### src/rtl/play_ctrl_pkg.sv
// play_ctrl_pkg: shared types and helpers for the tone-player playback sequencer.
//   state_t      : sequencer state encoding (IDLE / PLAY / PAUSE)
//   TEMPO_*      : tempo select codes driven on play_ctrl.tempo
//   tempo_period : beat length in clock cycles for a tempo code
package play_ctrl_pkg;

  typedef enum logic [1:0] {
    IDLE  = 2'b00,
    PLAY  = 2'b01,
    PAUSE = 2'b10
  } state_t;

  localparam logic [1:0] TEMPO_NORM = 2'b00;
  localparam logic [1:0] TEMPO_FAST = 2'b01;
  localparam logic [1:0] TEMPO_SLOW = 2'b10;

  // Code 2'b11 is unassigned and plays at normal tempo.
  function automatic int unsigned tempo_period(input logic [1:0] tempo,
                                               input int unsigned beat_cycles);
    int unsigned p;
    case (tempo)
      TEMPO_FAST: p = beat_cycles / 2;
      TEMPO_SLOW: p = beat_cycles * 2;
      default:    p = beat_cycles;
    endcase
    return p;
  endfunction

endpackage

### src/rtl/play_ctrl_beat_timer.sv
// beat_timer: beat counter with a latched beat period.
//   clk, reset : clock and asynchronous active-low reset
//   tempo      : tempo code sampled whenever the period is (re)loaded
//   load       : start of playback; counter to 0 and period reloaded
//   clear      : counter to 0, period kept
//   run        : count this cycle; at the last cycle of the beat the
//                counter wraps to 0 and the period is reloaded
//   at_end     : counter is on the last cycle of the beat
//   in_window  : counter is before the articulation gap (sound allowed)
module beat_timer
  import play_ctrl_pkg::*;
#(
  parameter int unsigned BEAT_CYCLES = 2500000,
  parameter int unsigned GAP_CYCLES  = 250000,
  parameter int unsigned CNT_BITS    = 23
) (
  input  logic       clk,
  input  logic       reset,
  input  logic [1:0] tempo,
  input  logic       load,
  input  logic       clear,
  input  logic       run,
  output logic       at_end,
  output logic       in_window
);

  logic [CNT_BITS-1:0] beat_cnt;
  logic [CNT_BITS-1:0] period;
  logic [CNT_BITS-1:0] next_period;

  assign next_period = CNT_BITS'(tempo_period(tempo, BEAT_CYCLES));
  assign at_end      = (beat_cnt == period - CNT_BITS'(1));

  // Compare as beat_cnt + GAP < period in a wide domain so a gap at or
  // beyond the period simply keeps the whole beat silent instead of
  // wrapping around.
  assign in_window = ((33'(beat_cnt) + 33'(GAP_CYCLES)) < 33'(period));

  always_ff @(posedge clk or negedge reset) begin
    if (!reset) begin
      beat_cnt <= '0;
      period   <= CNT_BITS'(BEAT_CYCLES);
    end else if (load) begin
      beat_cnt <= '0;
      period   <= next_period;
    end else if (clear) begin
      beat_cnt <= '0;
    end else if (run) begin
      if (at_end) begin
        beat_cnt <= '0;
        period   <= next_period;
      end else begin
        beat_cnt <= beat_cnt + CNT_BITS'(1);
      end
    end
  end

endmodule

### src/rtl/play_ctrl.sv
// play_ctrl: playback sequencer for the tone player (10 MHz domain).
//   clk_10m, reset : system clock, asynchronous active-low reset
//   btn_play/stop/next/prev : level buttons, rising-edge detected here
//   loop_en        : restart the song at its end instead of stopping
//   tempo          : 00 normal, 01 fast, 10 slow, 11 normal
//   rom_addr       : {song, note index} to the song ROM (registered)
//   mute           : speaker gate, 1 = silent (registered)
//   playing/paused : registered state decode
//   beat_tick      : one-cycle pulse as the note index advances
//   state_dbg      : live FSM state for observation
module play_ctrl
  import play_ctrl_pkg::*;
#(
  parameter int unsigned BEAT_CYCLES = 2500000,
  parameter int unsigned GAP_CYCLES  = 250000,
  parameter int unsigned SONG_BITS   = 2,
  parameter int unsigned IDX_BITS    = 6,
  parameter int unsigned CNT_BITS    = 23
) (
  input  logic                          clk_10m,
  input  logic                          reset,
  input  logic                          btn_play,
  input  logic                          btn_stop,
  input  logic                          btn_next,
  input  logic                          btn_prev,
  input  logic                          loop_en,
  input  logic [1:0]                    tempo,
  output logic [SONG_BITS+IDX_BITS-1:0] rom_addr,
  output logic                          mute,
  output logic                          playing,
  output logic                          paused,
  output logic                          beat_tick,
  output logic [1:0]                    state_dbg
);

  state_t               state, state_d;
  logic [SONG_BITS-1:0] song, song_d;
  logic [IDX_BITS-1:0]  idx, idx_d;
  logic                 play_q, stop_q, next_q, prev_q;
  logic                 e_play, e_stop, e_next, e_prev;
  logic                 t_load, t_clear, t_run;
  logic                 at_end, in_window, boundary;

  assign e_play = btn_play & ~play_q;
  assign e_stop = btn_stop & ~stop_q;
  assign e_next = btn_next & ~next_q;
  assign e_prev = btn_prev & ~prev_q;

  assign boundary  = (state == PLAY) && at_end;
  assign state_dbg = state;

  beat_timer #(
    .BEAT_CYCLES (BEAT_CYCLES),
    .GAP_CYCLES  (GAP_CYCLES),
    .CNT_BITS    (CNT_BITS)
  ) u_timer (
    .clk       (clk_10m),
    .reset     (reset),
    .tempo     (tempo),
    .load      (t_load),
    .clear     (t_clear),
    .run       (t_run),
    .at_end    (at_end),
    .in_window (in_window)
  );

  // Only the highest-priority edge acts (stop > next > prev > play); any
  // button action takes precedence over the beat-boundary update.
  always_comb begin
    state_d = state;
    song_d  = song;
    idx_d   = idx;
    t_load  = 1'b0;
    t_clear = 1'b0;
    t_run   = 1'b0;
    if (e_stop) begin
      state_d = IDLE;
      idx_d   = '0;
      t_clear = 1'b1;
    end else if (e_next) begin
      song_d  = song + SONG_BITS'(1);
      idx_d   = '0;
      t_clear = 1'b1;
    end else if (e_prev) begin
      song_d  = song - SONG_BITS'(1);
      idx_d   = '0;
      t_clear = 1'b1;
    end else if (e_play) begin
      case (state)
        IDLE: begin
          state_d = PLAY;
          idx_d   = '0;
          t_load  = 1'b1;
        end
        PLAY:    state_d = PAUSE;
        PAUSE:   state_d = PLAY;
        default: state_d = IDLE;
      endcase
    end else if (state == PLAY) begin
      t_run = 1'b1;
      if (at_end) begin
        if (idx == {IDX_BITS{1'b1}}) begin
          idx_d = '0;
          if (!loop_en) state_d = IDLE;
        end else begin
          idx_d = idx + IDX_BITS'(1);
        end
      end
    end
  end

  always_ff @(posedge clk_10m or negedge reset) begin
    if (!reset) begin
      state  <= IDLE;
      song   <= '0;
      idx    <= '0;
      play_q <= 1'b0;
      stop_q <= 1'b0;
      next_q <= 1'b0;
      prev_q <= 1'b0;
    end else begin
      state  <= state_d;
      song   <= song_d;
      idx    <= idx_d;
      play_q <= btn_play;
      stop_q <= btn_stop;
      next_q <= btn_next;
      prev_q <= btn_prev;
    end
  end

  // Outputs lag the state/index registers by one cycle.
  always_ff @(posedge clk_10m or negedge reset) begin
    if (!reset) begin
      rom_addr  <= '0;
      mute      <= 1'b1;
      playing   <= 1'b0;
      paused    <= 1'b0;
      beat_tick <= 1'b0;
    end else begin
      rom_addr  <= {song, idx};
      mute      <= !((state == PLAY) && in_window);
      playing   <= (state == PLAY);
      paused    <= (state == PAUSE);
      beat_tick <= boundary;
    end
  end

endmodule

### config.mk
export PLATFORM = ihp-sg13g2
export DESIGN_NAME = play_ctrl
export DESIGN_NICKNAME = d
export VERILOG_FILES = /design/src/rtl/play_ctrl_pkg.sv /design/src/rtl/play_ctrl_beat_timer.sv /design/src/rtl/play_ctrl.sv
export SDC_FILE = /design/constraint.sdc
export NUM_CORES = 1
export LEC_CHECK = 0
export BUFFER_PORTS_ARGS = -buffer_cell sg13g2_buf_2
export CORE_ASPECT_RATIO = 0.5
export CORE_UTILIZATION = 58
export DETAILED_ROUTE_END_ITERATION = 7
export GPL_TIMING_DRIVEN = 0
export PLACE_DENSITY = 0.85
export SYNTH_ARGS = -nofsm -noshare
export SYNTH_HDL_FRONTEND = slang
export SYNTH_SLANG_ARGS = --single-unit
### constraint.sdc
create_clock -name clk_10m -period 2.7 [get_ports clk_10m]
set_clock_uncertainty 0.2 [all_clocks]
set_input_delay 0.675 -clock clk_10m [delete_from_list [all_inputs] [get_ports clk_10m]]
set_output_delay 0.675 -clock clk_10m [all_outputs]
set_load 0.05 [all_outputs]
After elaboration in Yosys (flattened, before gate mapping)
Index checks and enable logic that the tools add are counted.

cells by class
  add/sub/neg operators = 6
  multiply operators = 0
  div/mod/pow operators = 0
  $lt $le $gt $ge = 1
  equality and inequality tests = 11
  shift-type cells = 0
  muxes and demuxes = 41
  bitwise operators = 9
  reductions and logical operators = 18

operator list
  kind                                                                   number
  23-bit two-way mux                                                     8
  6-bit two-way mux                                                      8
  23-bit one-hot mux with 2 select lines                                 1
  33-bit by 23-bit less-than comparator with 1-bit output                1
  23-bit by 18-bit adder with 24-bit output (second input constant)      1
  23-bit by 1-bit adder with 23-bit output (second input constant)       1
  23-bit == test                                                         1
  23-bit by 1-bit subtractor with 23-bit output (second input constant)  1
  2-bit two-way mux                                                      10
  1-bit two-way mux                                                      13
  3-bit nonzero test                                                     4
  5-bit nonzero test                                                     2
  6-bit by 1-bit adder with 6-bit output (second input constant)         1
  6-bit == test (second input constant)                                  1
  2-bit != test (second input constant)                                  3
  3-bit AND reduction                                                    2
  6-bit AND reduction                                                    1
  2-bit nonzero test                                                     3
  5-bit by 1-bit != test with 1-bit output (second input constant)       1
  1-bit inverter                                                         5
  1-bit bitwise AND                                                      4
  2-bit by 1-bit == test with 1-bit output (second input constant)       2
  2-bit == test (second input constant)                                  2
  2-bit one-hot mux with 2 select lines                                  1
  8 further kinds                                                        9

storage, ports and cells
  register bits = 72
  bits in latches = 0
  memory bits (writable) = 0
  bits in read-only memories = 0
  bits of input ports = 9
  output and inout bits = 14
  word-level logic and storage cells = 100
  memories kept = 0

Logic depth before layout (Yosys ltp)
Gate-level depths: netlist of run 1.

  depth after elaboration = 9
  depth in mapped cells = 13
  depth with buffers taken out = 9

By module
From an unflattened synthesis of run 1, not the netlist that was laid out.

unflattened totals
  cells, all modules = 457
  area total of the unflattened synthesis = 6883.6 µm²

by module, submodules not included
  module      times used  cells each  area an instance (µm²)  sequential area each (µm²)
  beat_timer  1           362         4815.2                  1420.7
  play_ctrl   1           95          2068.4                  1273.7

Worst setup path after synthesis of run 1
OpenSTA, ideal clock, no wires.

  path kind = input to register
  start = input btn_next
  end = register u_timer.beat_cnt[6]
  setup time = 117 ps
  arrival time = 1766 ps
  data required time = 2383 ps
  path slack = 618 ps
  stages on the path = 11
  path buffers = 3
  path through = nand2b_1 > o21ai_1 > buf_1 > nor2_1 > and2_1 > buf_1 > nand2_1 > nor2_1 > buf_2 > a21o_1 > a21o_1

on the way
  cells in the longest elaborated chain, start to end = 5
  elaborated cells between the ends (all ways) = 10
  those cells by class = mux: 8; bitwise: 1; reduce/logical: 1

ends and longest elaborated chain
  element                line                        text
  from (decl)            play_ctrl.sv:24             input logic btn_next,
  1-bit bitwise AND (*)  play_ctrl.sv:46             assign e_next = btn_next & ~next_q;
  1-bit two-way mux      play_ctrl.sv:80             end else if (e_next) begin
  1-bit two-way mux      play_ctrl.sv:76             if (e_stop) begin
  23-bit two-way mux     play_ctrl_beat_timer.sv:46  end else if (clear) begin
  23-bit two-way mux     play_ctrl_beat_timer.sv:43  end else if (load) begin
  to (signal assigned)   play_ctrl_beat_timer.sv:53  beat_cnt <= beat_cnt + CNT_BITS'(1);
  to (decl)              play_ctrl_beat_timer.sv:27  logic [CNT_BITS-1:0] beat_cnt;

Every way passes the cells marked *; elsewhere a longest branch is shown, timed or not.
A chain may end at the register's enable or synchronous reset.

Worst setup path in the final report of run 1
  start = register u_timer.period[21]
  end = register idx[5]

on the way
  cells in the longest elaborated chain, start to end = 4

ends and longest elaborated chain
  element                                        line                        text
  from (decl)                                    play_ctrl_beat_timer.sv:28  logic [CNT_BITS-1:0] period;
  from (signal assigned)                         play_ctrl_beat_timer.sv:42  period <= CNT_BITS'(BEAT_CYCLES);
  from (signal assigned)                         play_ctrl_beat_timer.sv:45  period <= next_period;
  from (signal assigned)                         play_ctrl_beat_timer.sv:51  period <= next_period;
  23-bit by 1-bit subtractor with 23-bit output  play_ctrl_beat_timer.sv:32  assign at_end = (beat_cnt == period - CNT_BITS'(1));
  23-bit == test                                 play_ctrl_beat_timer.sv:32
  5-bit nonzero test (no source line)            -
  3-bit AND reduction (no source line)           -
  to (signal assigned)                           play_ctrl.sv:124            idx <= idx_d;
  to (decl)                                      play_ctrl.sv:38             logic [IDX_BITS-1:0] idx, idx_d;

No other way between the ends.

==> impl_metrics.py, run 1 <==
metrics = {
    "place": {
        "placement.cell_area_mm2": 0.00761,
        "place_hpwl_um": 11400,
        "gp_congestion": 0.492,
        "port-buffer-count": 22,
        "pre_cts_ws_ps": -14.7,
    },
    "cells_and_area": {
        "area_growth_syn_to_layout_pct": 10.3,
        "fin_area_mm2": 0.00785,
        "drive_gt1_share_pct": 11.0,
        "num-fill-cells": 586,
        "final_util_pct": 66.6,
        "insertedDiodeCount": 0,
        "nNetsFinal": 582,
    },
    "floorplanning": {
        "die-area_mm2": 0.0217,
        "initial_core_utilization_pct": 60.4,
        "fp.dieH_um": 113,
        "top_level_ports": 23,
        "die_width_um": 192,
        "rows": 20,
        "core-area_mm2": 0.0118,
        "well_tap_count": 0,
    },
    "synth": {
        "compound_gate_fraction_of_synth_area_pct": 17.5,
        "top_flip_flop_cell_by_instance_count_after_synthesis": "sg13g2_dfrbpq_1",
        "synth-simple-area-share_pct": 29.3,
        "synth_area_mm2": 0.00712,
        "post_synth_inst_count": 498,
        "syn_area_per_cell_um2": 14.3,
        "synth-xor-area-share_pct": 4.08,
        "synth_sequential_area_ratio_pct": 37.9,
        "yosys-top-cells-area": "sg13g2_dfrbpq_1 38%, sg13g2_o21ai_1 7.0%, sg13g2_a21o_1 4.3%",
        "yosysUniqueCellTypes": 32,
        "netlist.top_cell.by_area": "sg13g2_dfrbpq_1",
        "ys_warn_count": 1,
        "largest_family_of_logic_cells_by_synthesized_area": "simple AND/OR/NAND/NOR gates",
        "ys_seq_elements": 55,
        "mappedNetlistNets": 507,
        "yosysTopAreaCellShare_pct": 37.9,
        "yosys-mux-area-fraction_pct": 3.06,
    },
    "worst_setup_path": {
        "timing.critical_path.mode_cell": "sg13g2_buf_2",
        "cp_data_arrival_time_ps": 2470,
        "class_of_the_most_critical_setup_path": "register to register",
        "crit_path_end_kind": "register",
        "crit_path_max_fanout": 8,
        "cp-startpoint": "u_timer.period[21]",
        "worstSetupStartpointType": "register",
        "worstReg2RegStart": "u_timer.period[21]",
        "cp_slowest_cell": "sg13g2_nand4_1",
        "worstPathRequired_ps": 2560,
        "maximum_single_stage_delay_on_the_critical_path_ps": 200,
        "path_cells": "buf_2 > buf_2 > and3_1 > buf_8 > buf_1 > o21ai_1 > a221oi_1 > nand4_1 > nor4_2 > buf_2 > buf_8 > buf_1 > nand4_1 > a21o_1 > a21o_1",
    },
    "clocking": {
        "clock_tree.htree_level_count": 3,
        "clockBufferDepth": 2,
        "tritoncts": "built",
        "cts.root.buffer_cell": "sg13g2_buf_8",
        "clkSinkCount": 55,
        "clkTransAtPathRegs_ps": 30,
        "holdBufCountCts": 0,
        "clock_latency_ps": 180,
        "cts_made_buffers": 9,
    },
    "global_route": {
        "first_global_vias": 3765,
        "grt_max_degree": 9,
        "grt_first_pass_wirelength_um": 23900,
        "all_layer_global_routing_usage_pct": 9.40,
        "grt.overflow.total": 0,
        "antenna_found_initial": 0,
    },
    "sta": {
        "fanout_violations": 0,
        "period_minus_ws_final_ps": 2600,
        "peak_freq_mhz": 384,
        "report.final.hold_viol_count": 0,
        "finalCritPeriodShare_pct": 96.5,
        "max_slew_margin_pct": 87.0,
        "worst-slew-pin-transition_ps": 327,
        "drv_slew": 0,
        "grt_setup_unrepaired": "false",
        "setup_viols_final": 0,
        "worst_slack_ps": 95.7,
    },
    "detailed_routing": {
        "antenna_left": 0,
        "avg_vias_per_cell": 6.95,
        "first_pass_iters": 5,
        "route.vias.total": 3976,
        "detail_route.drc_violations": 0,
        "drt_initial_violations": 388,
        "detail_route.wl_per_cell_um": 25.8,
        "wirelength_um": 14800,
    },
    "power": {
        "cellPowerDensity_mw_per_mm2": 297,
        "p_leak_nw": 289,
        "vdd.ir_drop.worst_v": 0.00289,
    },
    "outcome": {
        "run_status": "finished, final reports clean",
    },
    "min_path": {
        "timing.hold.worst.class": "register to register",
        "start_point_of_the_worst_min_delay_path": "idx[0]",
    },
    "run": {
        "max_cap_viol_count": 0,
    },
}
-- critical path, delay by kind of cell, from the launching register on --
kind                   cells  cell delay (ps)
buffers and inverters      7              850
AND/OR/NAND/NOR            4              680
AO/OA/AOI/OAI              4              560
flip-flops                 1              170
-- synth_stat cells, types with 5 or more instances --
cell / instances
sg13g2_and2_1: 13
sg13g2_inv_1: 22
sg13g2_a21o_1: 24
sg13g2_nor4_1: 8
sg13g2_nand3b_1: 10
sg13g2_nor3_1: 23
sg13g2_a221oi_1: 14
sg13g2_buf_2: 18
sg13g2_nand4_1: 15
sg13g2_nor2_1: 34
sg13g2_nand2_1: 40
sg13g2_buf_1: 26
sg13g2_a22oi_1: 8
sg13g2_and3_1: 10
sg13g2_xnor2_1: 13
sg13g2_dfrbpq_1: 55
sg13g2_a21oi_1: 17
sg13g2_and4_1: 8
sg13g2_nand2b_1: 21
sg13g2_xor2_1: 7
sg13g2_mux2_1: 12
sg13g2_o21ai_1: 55
sg13g2_nor2b_1: 11
sg13g2_nand3_1: 15
sg13g2_or2_1: 5
-- sequential cells by signal (all words and copies together) (netlist names) --
| register | flops |
|---|---|
| beat_tick | 1 |
| idx | 6 |
| mute | 1 |
| next_q | 1 |
| paused | 1 |
| play_q | 1 |
| playing | 1 |
| prev_q | 1 |
| rom_addr | 8 |
| song | 2 |
| state_dbg | 2 |
| stop_q | 1 |
| u_timer.beat_cnt | 23 |
| u_timer.period | 6 |
-- final timing paths --
| kind | endpoint | slack (ps) | depth (start not counted) |
|---|---|---|---|
| worst max-delay path | idx[5] | 100 | 15 |
| worst min-delay path | rom_addr[0] | 5 | 0 |
| worst max register to register | idx[5] | 100 | 15 |
| worst min register to register | rom_addr[0] | 5 | 0 |
| max in group asynchronous | idx[5] | 1050 | 4 |
| min in group asynchronous | u_timer.beat_cnt[3] | 660 | 2 |
-- layout make-up --
class / count / area (µm²) / share of cell area [%]
buffer: 49 / 452 / 5.76
clock buffer: 9 / 212 / 2.70
clock inverter: 1 / 5.44 / 0.0693
inverter: 23 / 131 / 1.66
multi-input combinational: 371 / 3840 / 49.0
sequential: 55 / 2690 / 34.3
timing repair buffer: 64 / 510 / 6.50
-- kinds of logic after synthesis --
kind of cell / after synthesis
and+or+nand+nor: 221
buffers and inverters: 72
muxes: 12
DFF: 55
AOI/OAI and AO/OA: 118
xor gates and xnor gates: 20
-- stage by stage --
step	power, W	std cells	TNS (ps)	hold WS [ps]
finish	0.00233	572	0	5.28
global route	0.00243	572	0	17.4
CTS	0.00233	570	0	4.88
detailed placement	0.00188	560	-34.8	-4.14
global placement	0.00183	520	0	1.18
floorplan	0.00169	498	0	-7.79
-- where the power goes --
| part | internal (W) | switching [W] |
|---|---|---|
| Clock | 0.000247 | 0.000197 |
| Combinational | 0.000237 | 0.000401 |
| Sequential | 0.00122 | 0.0000336 |
-- cell usage in the layout, fill, tap and decap left out, drive strengths merged --
master and n:
nor4 11, a221oi 14, inv 24, nor2 35
and2 13, or2 5, nand3b 10, or3 3
and4 8, a21o 24, nand4 15, mux2 12
a22oi 8, dfrbpq 55, and3 10, nor3 23
o21ai 55, or4 1, xnor2 13, a21oi 17
xor2 7, nand3 15, buf 122, nand2b 21
nor2b 11, nand2 40
-- routing by layer --
metal | global-route usage (%) | vias up | wire, µm
Metal3 | 14.9 | 246 | 6720
Metal4 | 0.150 | 5 | 1240
Metal2 | 23.6 | 1788 | 6770
Metal1 | - | 1937 | -
Metal5 | 0 | - | 32
-- timing repair --
action	CTS	global route
setup buffers	0	2
endpoints found under the setup margin	0	13
gates resized for setup	0	3
No activity file was read; power rests on OpenSTA's default activity.
==> run 2, diff against run 1 <==
--- a/config.mk
+++ b/config.mk
@@ -9,7 +9,6 @@
 export CORE_ASPECT_RATIO = 0.5
 export CORE_UTILIZATION = 58
 export DETAILED_ROUTE_END_ITERATION = 7
-export GPL_TIMING_DRIVEN = 0
 export PLACE_DENSITY = 0.85
 export SYNTH_ARGS = -nofsm -noshare
 export SYNTH_HDL_FRONTEND = slang
==> impl_metrics.py, run 2 (synthesis gave the netlist of run 1 again) <==
metrics = {
    "sta": {
        "worst_slack_ps": 229,
        "grt_setup_unrepaired": "false",
        "finalCritPeriodShare_pct": 91.5,
        "period_minus_ws_final_ps": 2470,
        "report.final.hold_viol_count": 0,
        "worst-slew-pin-transition_ps": 548,
        "drv_slew": 0,
        "finalHoldWorstSlack_ps": 17.8,
        "totalNegativeSetupSlack_ps": 0,
        "max_slew_margin_pct": 78.1,
        "peak_freq_mhz": 405,
        "setup_viols_final": 0,
        "fanout_violations": 0,
    },
    "global_route": {
        "grt_first_pass_wirelength_um": 21600,
        "antenna_found_initial": 0,
        "all_layer_global_routing_usage_pct": 8.38,
        "first_global_vias": 3603,
        "grt.overflow.total": 0,
        "grt_max_degree": 9,
    },
    "detailed_routing": {
        "metal4_wirelength_um": 538,
        "detail_route.wl_per_cell_um": 24.6,
        "first_pass_iters": 4,
        "drt_initial_violations": 300,
        "detailroute.wirelength.metal3_um": 6080,
        "wirelength_um": 13200,
        "route.vias.total": 3675,
        "detail_route.wirelength.metal2_um": 6550,
        "avg_vias_per_cell": 6.88,
        "antenna_left": 0,
        "detail_route.drc_violations": 0,
    },
    "clocking": {
        "clkTransAtPathRegs_ps": 30,
        "tritoncts": "built",
        "clock_latency_ps": 170,
        "clkSinkCount": 55,
        "cts_post_setup_buffers_inserted": 0,
        "post_cts_resize_count": 0,
        "cts_made_buffers": 9,
        "holdBufCountCts": 0,
        "clock_tree.htree_level_count": 3,
        "cts.root.buffer_cell": "sg13g2_buf_8",
        "clockBufferDepth": 2,
    },
    "cells_and_area": {
        "area_growth_syn_to_layout_pct": 4.92,
        "drive_gt1_share_pct": 6.74,
        "fin_area_mm2": 0.00747,
        "insertedDiodeCount": 0,
        "nNetsFinal": 544,
        "flip_flop_count_of_the_largest_register_after_layout": 23,
        "max_flop_register": "u_timer.beat_cnt",
        "num-fill-cells": 598,
        "mostFrequentLayoutCells": "55 x sg13g2_o21ai_1, 55 x sg13g2_dfrbpq_1, 53 x sg13g2_buf_1",
        "final_cells": 534,
        "reg_top3": "u_timer.beat_cnt x23, rom_addr x8",
    },
    "floorplanning": {
        "die_width_um": 192,
        "die-area_mm2": 0.0217,
        "rows": 20,
        "initial_core_utilization_pct": 60.4,
        "core-area_mm2": 0.0118,
        "top_level_ports": 23,
        "well_tap_count": 0,
        "fp.dieH_um": 113,
    },
    "min_path": {
        "timing.hold.worst.class": "register to register",
    },
    "worst_setup_path": {
        "worstPathRequired_ps": 2550,
        "timing.critical_path.mode_cell": "sg13g2_o21ai_1",
        "crit_path_max_fanout": 8,
        "worstSetupStartpointType": "register",
        "path_cells": "buf_1 > buf_1 > and4_1 > o21ai_1 > o21ai_1 > nand4_1 > nor4_2 > and3_1 > o21ai_1 > mux2_1",
        "class_of_the_most_critical_setup_path": "register to register",
        "crit_path_end_kind": "register",
        "maximum_single_stage_delay_on_the_critical_path_ps": 280,
        "cp_data_arrival_time_ps": 2320,
        "cp_slowest_cell": "sg13g2_nor4_2",
    },
    "place": {
        "place_hpwl_um": 10300,
        "port-buffer-count": 22,
        "placement.cell_area_mm2": 0.00725,
        "placed_cells_incl_taps": 524,
        "gp_congestion": 0.482,
        "pre_cts_ws_ps": 283,
    },
    "power": {
        "power_frac_comb_pct": 24.9,
        "clockPowerShare_pct": 19.5,
        "p_int_w": 0.00168,
        "power.net_switching_w": 0.000606,
        "vdd.ir_drop.worst_v": 0.00323,
        "p_leak_nw": 308,
        "power.share.sequential_pct": 55.5,
        "sw_frac_of_total_pct": 26.5,
        "cellPowerDensity_mw_per_mm2": 306,
    },
    "outcome": {
        "run_status": "finished, final reports clean",
    },
    "run": {
        "max_cap_viol_count": 0,
    },
}
[run 2: path summary, 6_finish.rpt]
kind                                    start                  to  slack (ps)  cells after the start
max                        u_timer.period[21]   u_timer.period[9]         230                     10
min                                   song[1]         rom_addr[7]          20                      0
max reg2reg                u_timer.period[21]   u_timer.period[9]         230                     10
min reg2reg                           song[1]         rom_addr[7]          20                      0
max in group asynchronous               reset  u_timer.period[20]        1260                      3
min in group asynchronous               reset              next_q         500                      1
[run 2: worst max-delay path: cells and delay by family (launching register included)]
kind / cells / cell delay [ps]
buffers and inverters: 2 / 420
AOI/OAI and AO/OA: 3 / 440
and+or+nand+nor: 4 / 850
muxes: 1 / 210
DFF: 1 / 230
[run 2: per-stage QoR]
step	util [%]	power, W
after detailed placement	61.5	0.00184
after global placement	61.5	0.00183
after floorplan	-	0.00169
after CTS	63.3	0.00228
after global routing	63.3	0.00238
final	63.3	0.00228
[run 2: layer usage]
metal	vias to the layer above	global-route usage [%]	share of wire, %
Metal3	127	13.5	46
Metal1	1864	-	-
Metal2	1684	20.8	50
Metal5	-	0	0
Metal4	0	0.171	4.1
[run 2: cell type report]
class,count,area [µm²],share of cell area [%]
clock inverter,1,5.44,0.0729
clock buffer,9,212,2.84
multi-input combinational,371,3840,51.4
sequential,55,2690,36.1
timing repair buffer,75,584,7.82
inverter,23,131,1.75
[run 2: power by group through the flow]
stage,registers [W],logic (W),clock network (W)
3_3_place_gp,0.00128,0.000549,0
6_report,0.00127,0.000570,0.000446
4_1_cts,0.00127,0.000563,0.000454
5_1_grt,0.00128,0.000625,0.000479
2_1_floorplan,0.00130,0.000397,0
3_5_place_dp,0.00128,0.000557,0
==> run 3, diff against run 2 <==
--- a/config.mk
+++ b/config.mk
@@ -10,6 +10,7 @@
 export CORE_UTILIZATION = 58
 export DETAILED_ROUTE_END_ITERATION = 7
 export PLACE_DENSITY = 0.85
+export REMOVE_ABC_BUFFERS = 1
 export SYNTH_ARGS = -nofsm -noshare
 export SYNTH_HDL_FRONTEND = slang
 export SYNTH_SLANG_ARGS = --single-unit
==> impl_metrics.py, run 3 (synthesis gave the netlist of run 1 again) <==
metrics = {
    "worst_setup_path": {
        "worstSetupStartpointType": "register",
        "crit_path_end_kind": "register",
        "cp_data_arrival_time_ps": 2210,
        "worst_r2r_path_depth": 12,
        "crit_path_max_fanout": 8,
        "terminus_of_the_critical_flop_to_flop_path": "u_timer.beat_cnt[7]",
        "worstPathRequired_ps": 2570,
        "worstReg2RegStart": "u_timer.period[20]",
        "setup_slack_on_the_worst_flop_to_flop_path_ps": 350,
        "class_of_the_most_critical_setup_path": "register to register",
    },
    "cells_and_area": {
        "flip_flop_count_of_the_largest_register_after_layout": 23,
        "num-fill-cells": 621,
        "nNetsFinal": 544,
        "sequential_cell_area_mm2": 0.00269,
        "drive_gt1_share_pct": 6.74,
        "insertedDiodeCount": 0,
        "multiInputGateArea_mm2": 0.00384,
        "max_flop_register": "u_timer.beat_cnt",
        "reg_top3": "u_timer.beat_cnt x23, rom_addr x8",
        "area_growth_syn_to_layout_pct": 4.92,
        "fin_area_mm2": 0.00747,
        "mostFrequentLayoutCells": "55 x sg13g2_o21ai_1, 55 x sg13g2_dfrbpq_1, 53 x sg13g2_buf_1",
    },
    "place": {
        "place_hpwl_um": 10500,
        "port-buffer-count": 22,
        "gp_congestion": 0.476,
        "placement.cell_area_mm2": 0.00725,
    },
    "sta": {
        "worst-slew-pin-transition_ps": 505,
        "finalCritPeriodShare_pct": 86.9,
        "fanout_violations": 0,
        "peak_freq_mhz": 426,
        "grt_setup_unrepaired": "false",
        "totalNegativeSetupSlack_ps": 0,
        "period_minus_ws_final_ps": 2350,
        "report.final.hold_viol_count": 0,
        "max_slew_margin_pct": 79.9,
        "setup_viols_final": 0,
        "drv_slew": 0,
    },
    "detailed_routing": {
        "detail_route.wirelength.metal2_um": 6780,
        "antenna_left": 0,
        "detail_route.wl_per_cell_um": 24.8,
        "metal4_wirelength_um": 462,
        "drt_initial_violations": 191,
        "wirelength_um": 13200,
        "detail_route.drc_violations": 0,
        "route.vias.total": 3629,
        "detailroute.wirelength.metal3_um": 5990,
        "first_pass_iters": 4,
        "avg_vias_per_cell": 6.80,
    },
    "min_path": {
        "start_point_of_the_worst_min_delay_path": "song[1]",
        "hold_end": "rom_addr[7]",
        "timing.hold.worst.class": "register to register",
        "whs_path_depth": 0,
    },
    "clocking": {
        "clockBufferDepth": 2,
        "cts_post_setup_buffers_inserted": 0,
        "cts.root.buffer_cell": "sg13g2_buf_8",
        "clkTransAtPathRegs_ps": 30,
        "clock_tree.htree_level_count": 3,
        "cts_made_buffers": 9,
        "post_cts_resize_count": 0,
        "tritoncts": "built",
        "clkSinkCount": 55,
        "clock_latency_ps": 180,
        "holdBufCountCts": 0,
    },
    "floorplanning": {
        "top_level_ports": 23,
        "die_width_um": 192,
        "die-area_mm2": 0.0217,
        "initial_core_utilization_pct": 60.4,
        "core-area_mm2": 0.0118,
        "well_tap_count": 0,
        "fp.dieH_um": 113,
        "rows": 20,
    },
    "global_route": {
        "grt_first_pass_wirelength_um": 21900,
        "all_layer_global_routing_usage_pct": 8.51,
        "first_global_vias": 3550,
        "grt.overflow.total": 0,
        "grt_max_degree": 9,
        "antenna_found_initial": 0,
    },
    "power": {
        "p_leak_nw": 305,
        "cellPowerDensity_mw_per_mm2": 305,
        "vdd.ir_drop.worst_v": 0.00366,
    },
    "outcome": {
        "run_status": "finished, final reports clean",
    },
    "run": {
        "max_cap_viol_count": 0,
    },
}
[run 3: cell counts in the layout (fill, tap and decap cells not counted)]
Identical to the previous run, type by type.
[run 3: area by class of cell]
type                       count  share of cell area [%]
multi-input combinational    371                    51.4
clock inverter                 1                  0.0729
clock buffer                   9                    2.84
sequential                    55                    36.1
inverter                      23                    1.75
timing repair buffer          75                    7.82
[run 3: per-layer routing]
layer / up-vias / part of all wire (%) / global-route usage [%]
Metal5: - / 0 / 0
Metal4: 0 / 3.5 / 0
Metal3: 110 / 45 / 13.6
Metal2: 1654 / 51 / 21.5
Metal1: 1865 / - / -
[run 3: metrics by stage]
| stage | hold slack [ps] | cells | total power, W | utilization [%] | setup WS [ps] |
|---|---|---|---|---|---|
| 2_1_floorplan | 2.32 | 449 | 0.00166 | - | 377 |
| 5_1_grt | 25.4 | 534 | 0.00237 | 63.3 | 203 |
| 4_1_cts | 26.7 | 534 | 0.00228 | 63.3 | 386 |
| 6_report | 23.9 | 534 | 0.00228 | 63.3 | 353 |
| 3_3_place_gp | 9.46 | 524 | 0.00182 | 61.5 | 394 |
| 3_5_place_dp | 18.5 | 524 | 0.00184 | 61.5 | 344 |
[run 3: how the worst max path moves through the flow]
stage	to	depth (start not counted)	from	slack [ps]
2_1_floorplan	u_timer.beat_cnt[8]	8	btn_next	380
3_3_place_gp	u_timer.beat_cnt[20]	11	btn_next	390
3_5_place_dp	u_timer.beat_cnt[7]	10	btn_next	340
4_1_cts	u_timer.beat_cnt[7]	12	u_timer.period[20]	390
5_1_grt	u_timer.beat_cnt[7]	12	u_timer.period[20]	200
6_report	u_timer.beat_cnt[7]	12	u_timer.period[20]	350
[run 3: critical path: stages, from the launching register on]
cell             delay (ps)
sg13g2_dfrbpq_1         190
sg13g2_buf_1            150
sg13g2_buf_1            180
sg13g2_nor2b_1          130
sg13g2_nand2b_1         110
sg13g2_o21ai_1          100
sg13g2_a21o_1           120
sg13g2_a21oi_1          100
sg13g2_nor4_2           330
sg13g2_nand2b_1         200
sg13g2_buf_1            190
sg13g2_o21ai_1          110
sg13g2_a21o_1           120
[run 3: power breakdown]
group | switching [W] | internal (W) | total [W]
combinational | 0.000355 | 0.000212 | 0.000568
clock | 0.000191 | 0.000246 | 0.000437
sequential | 0.0000501 | 0.00122 | 0.00127
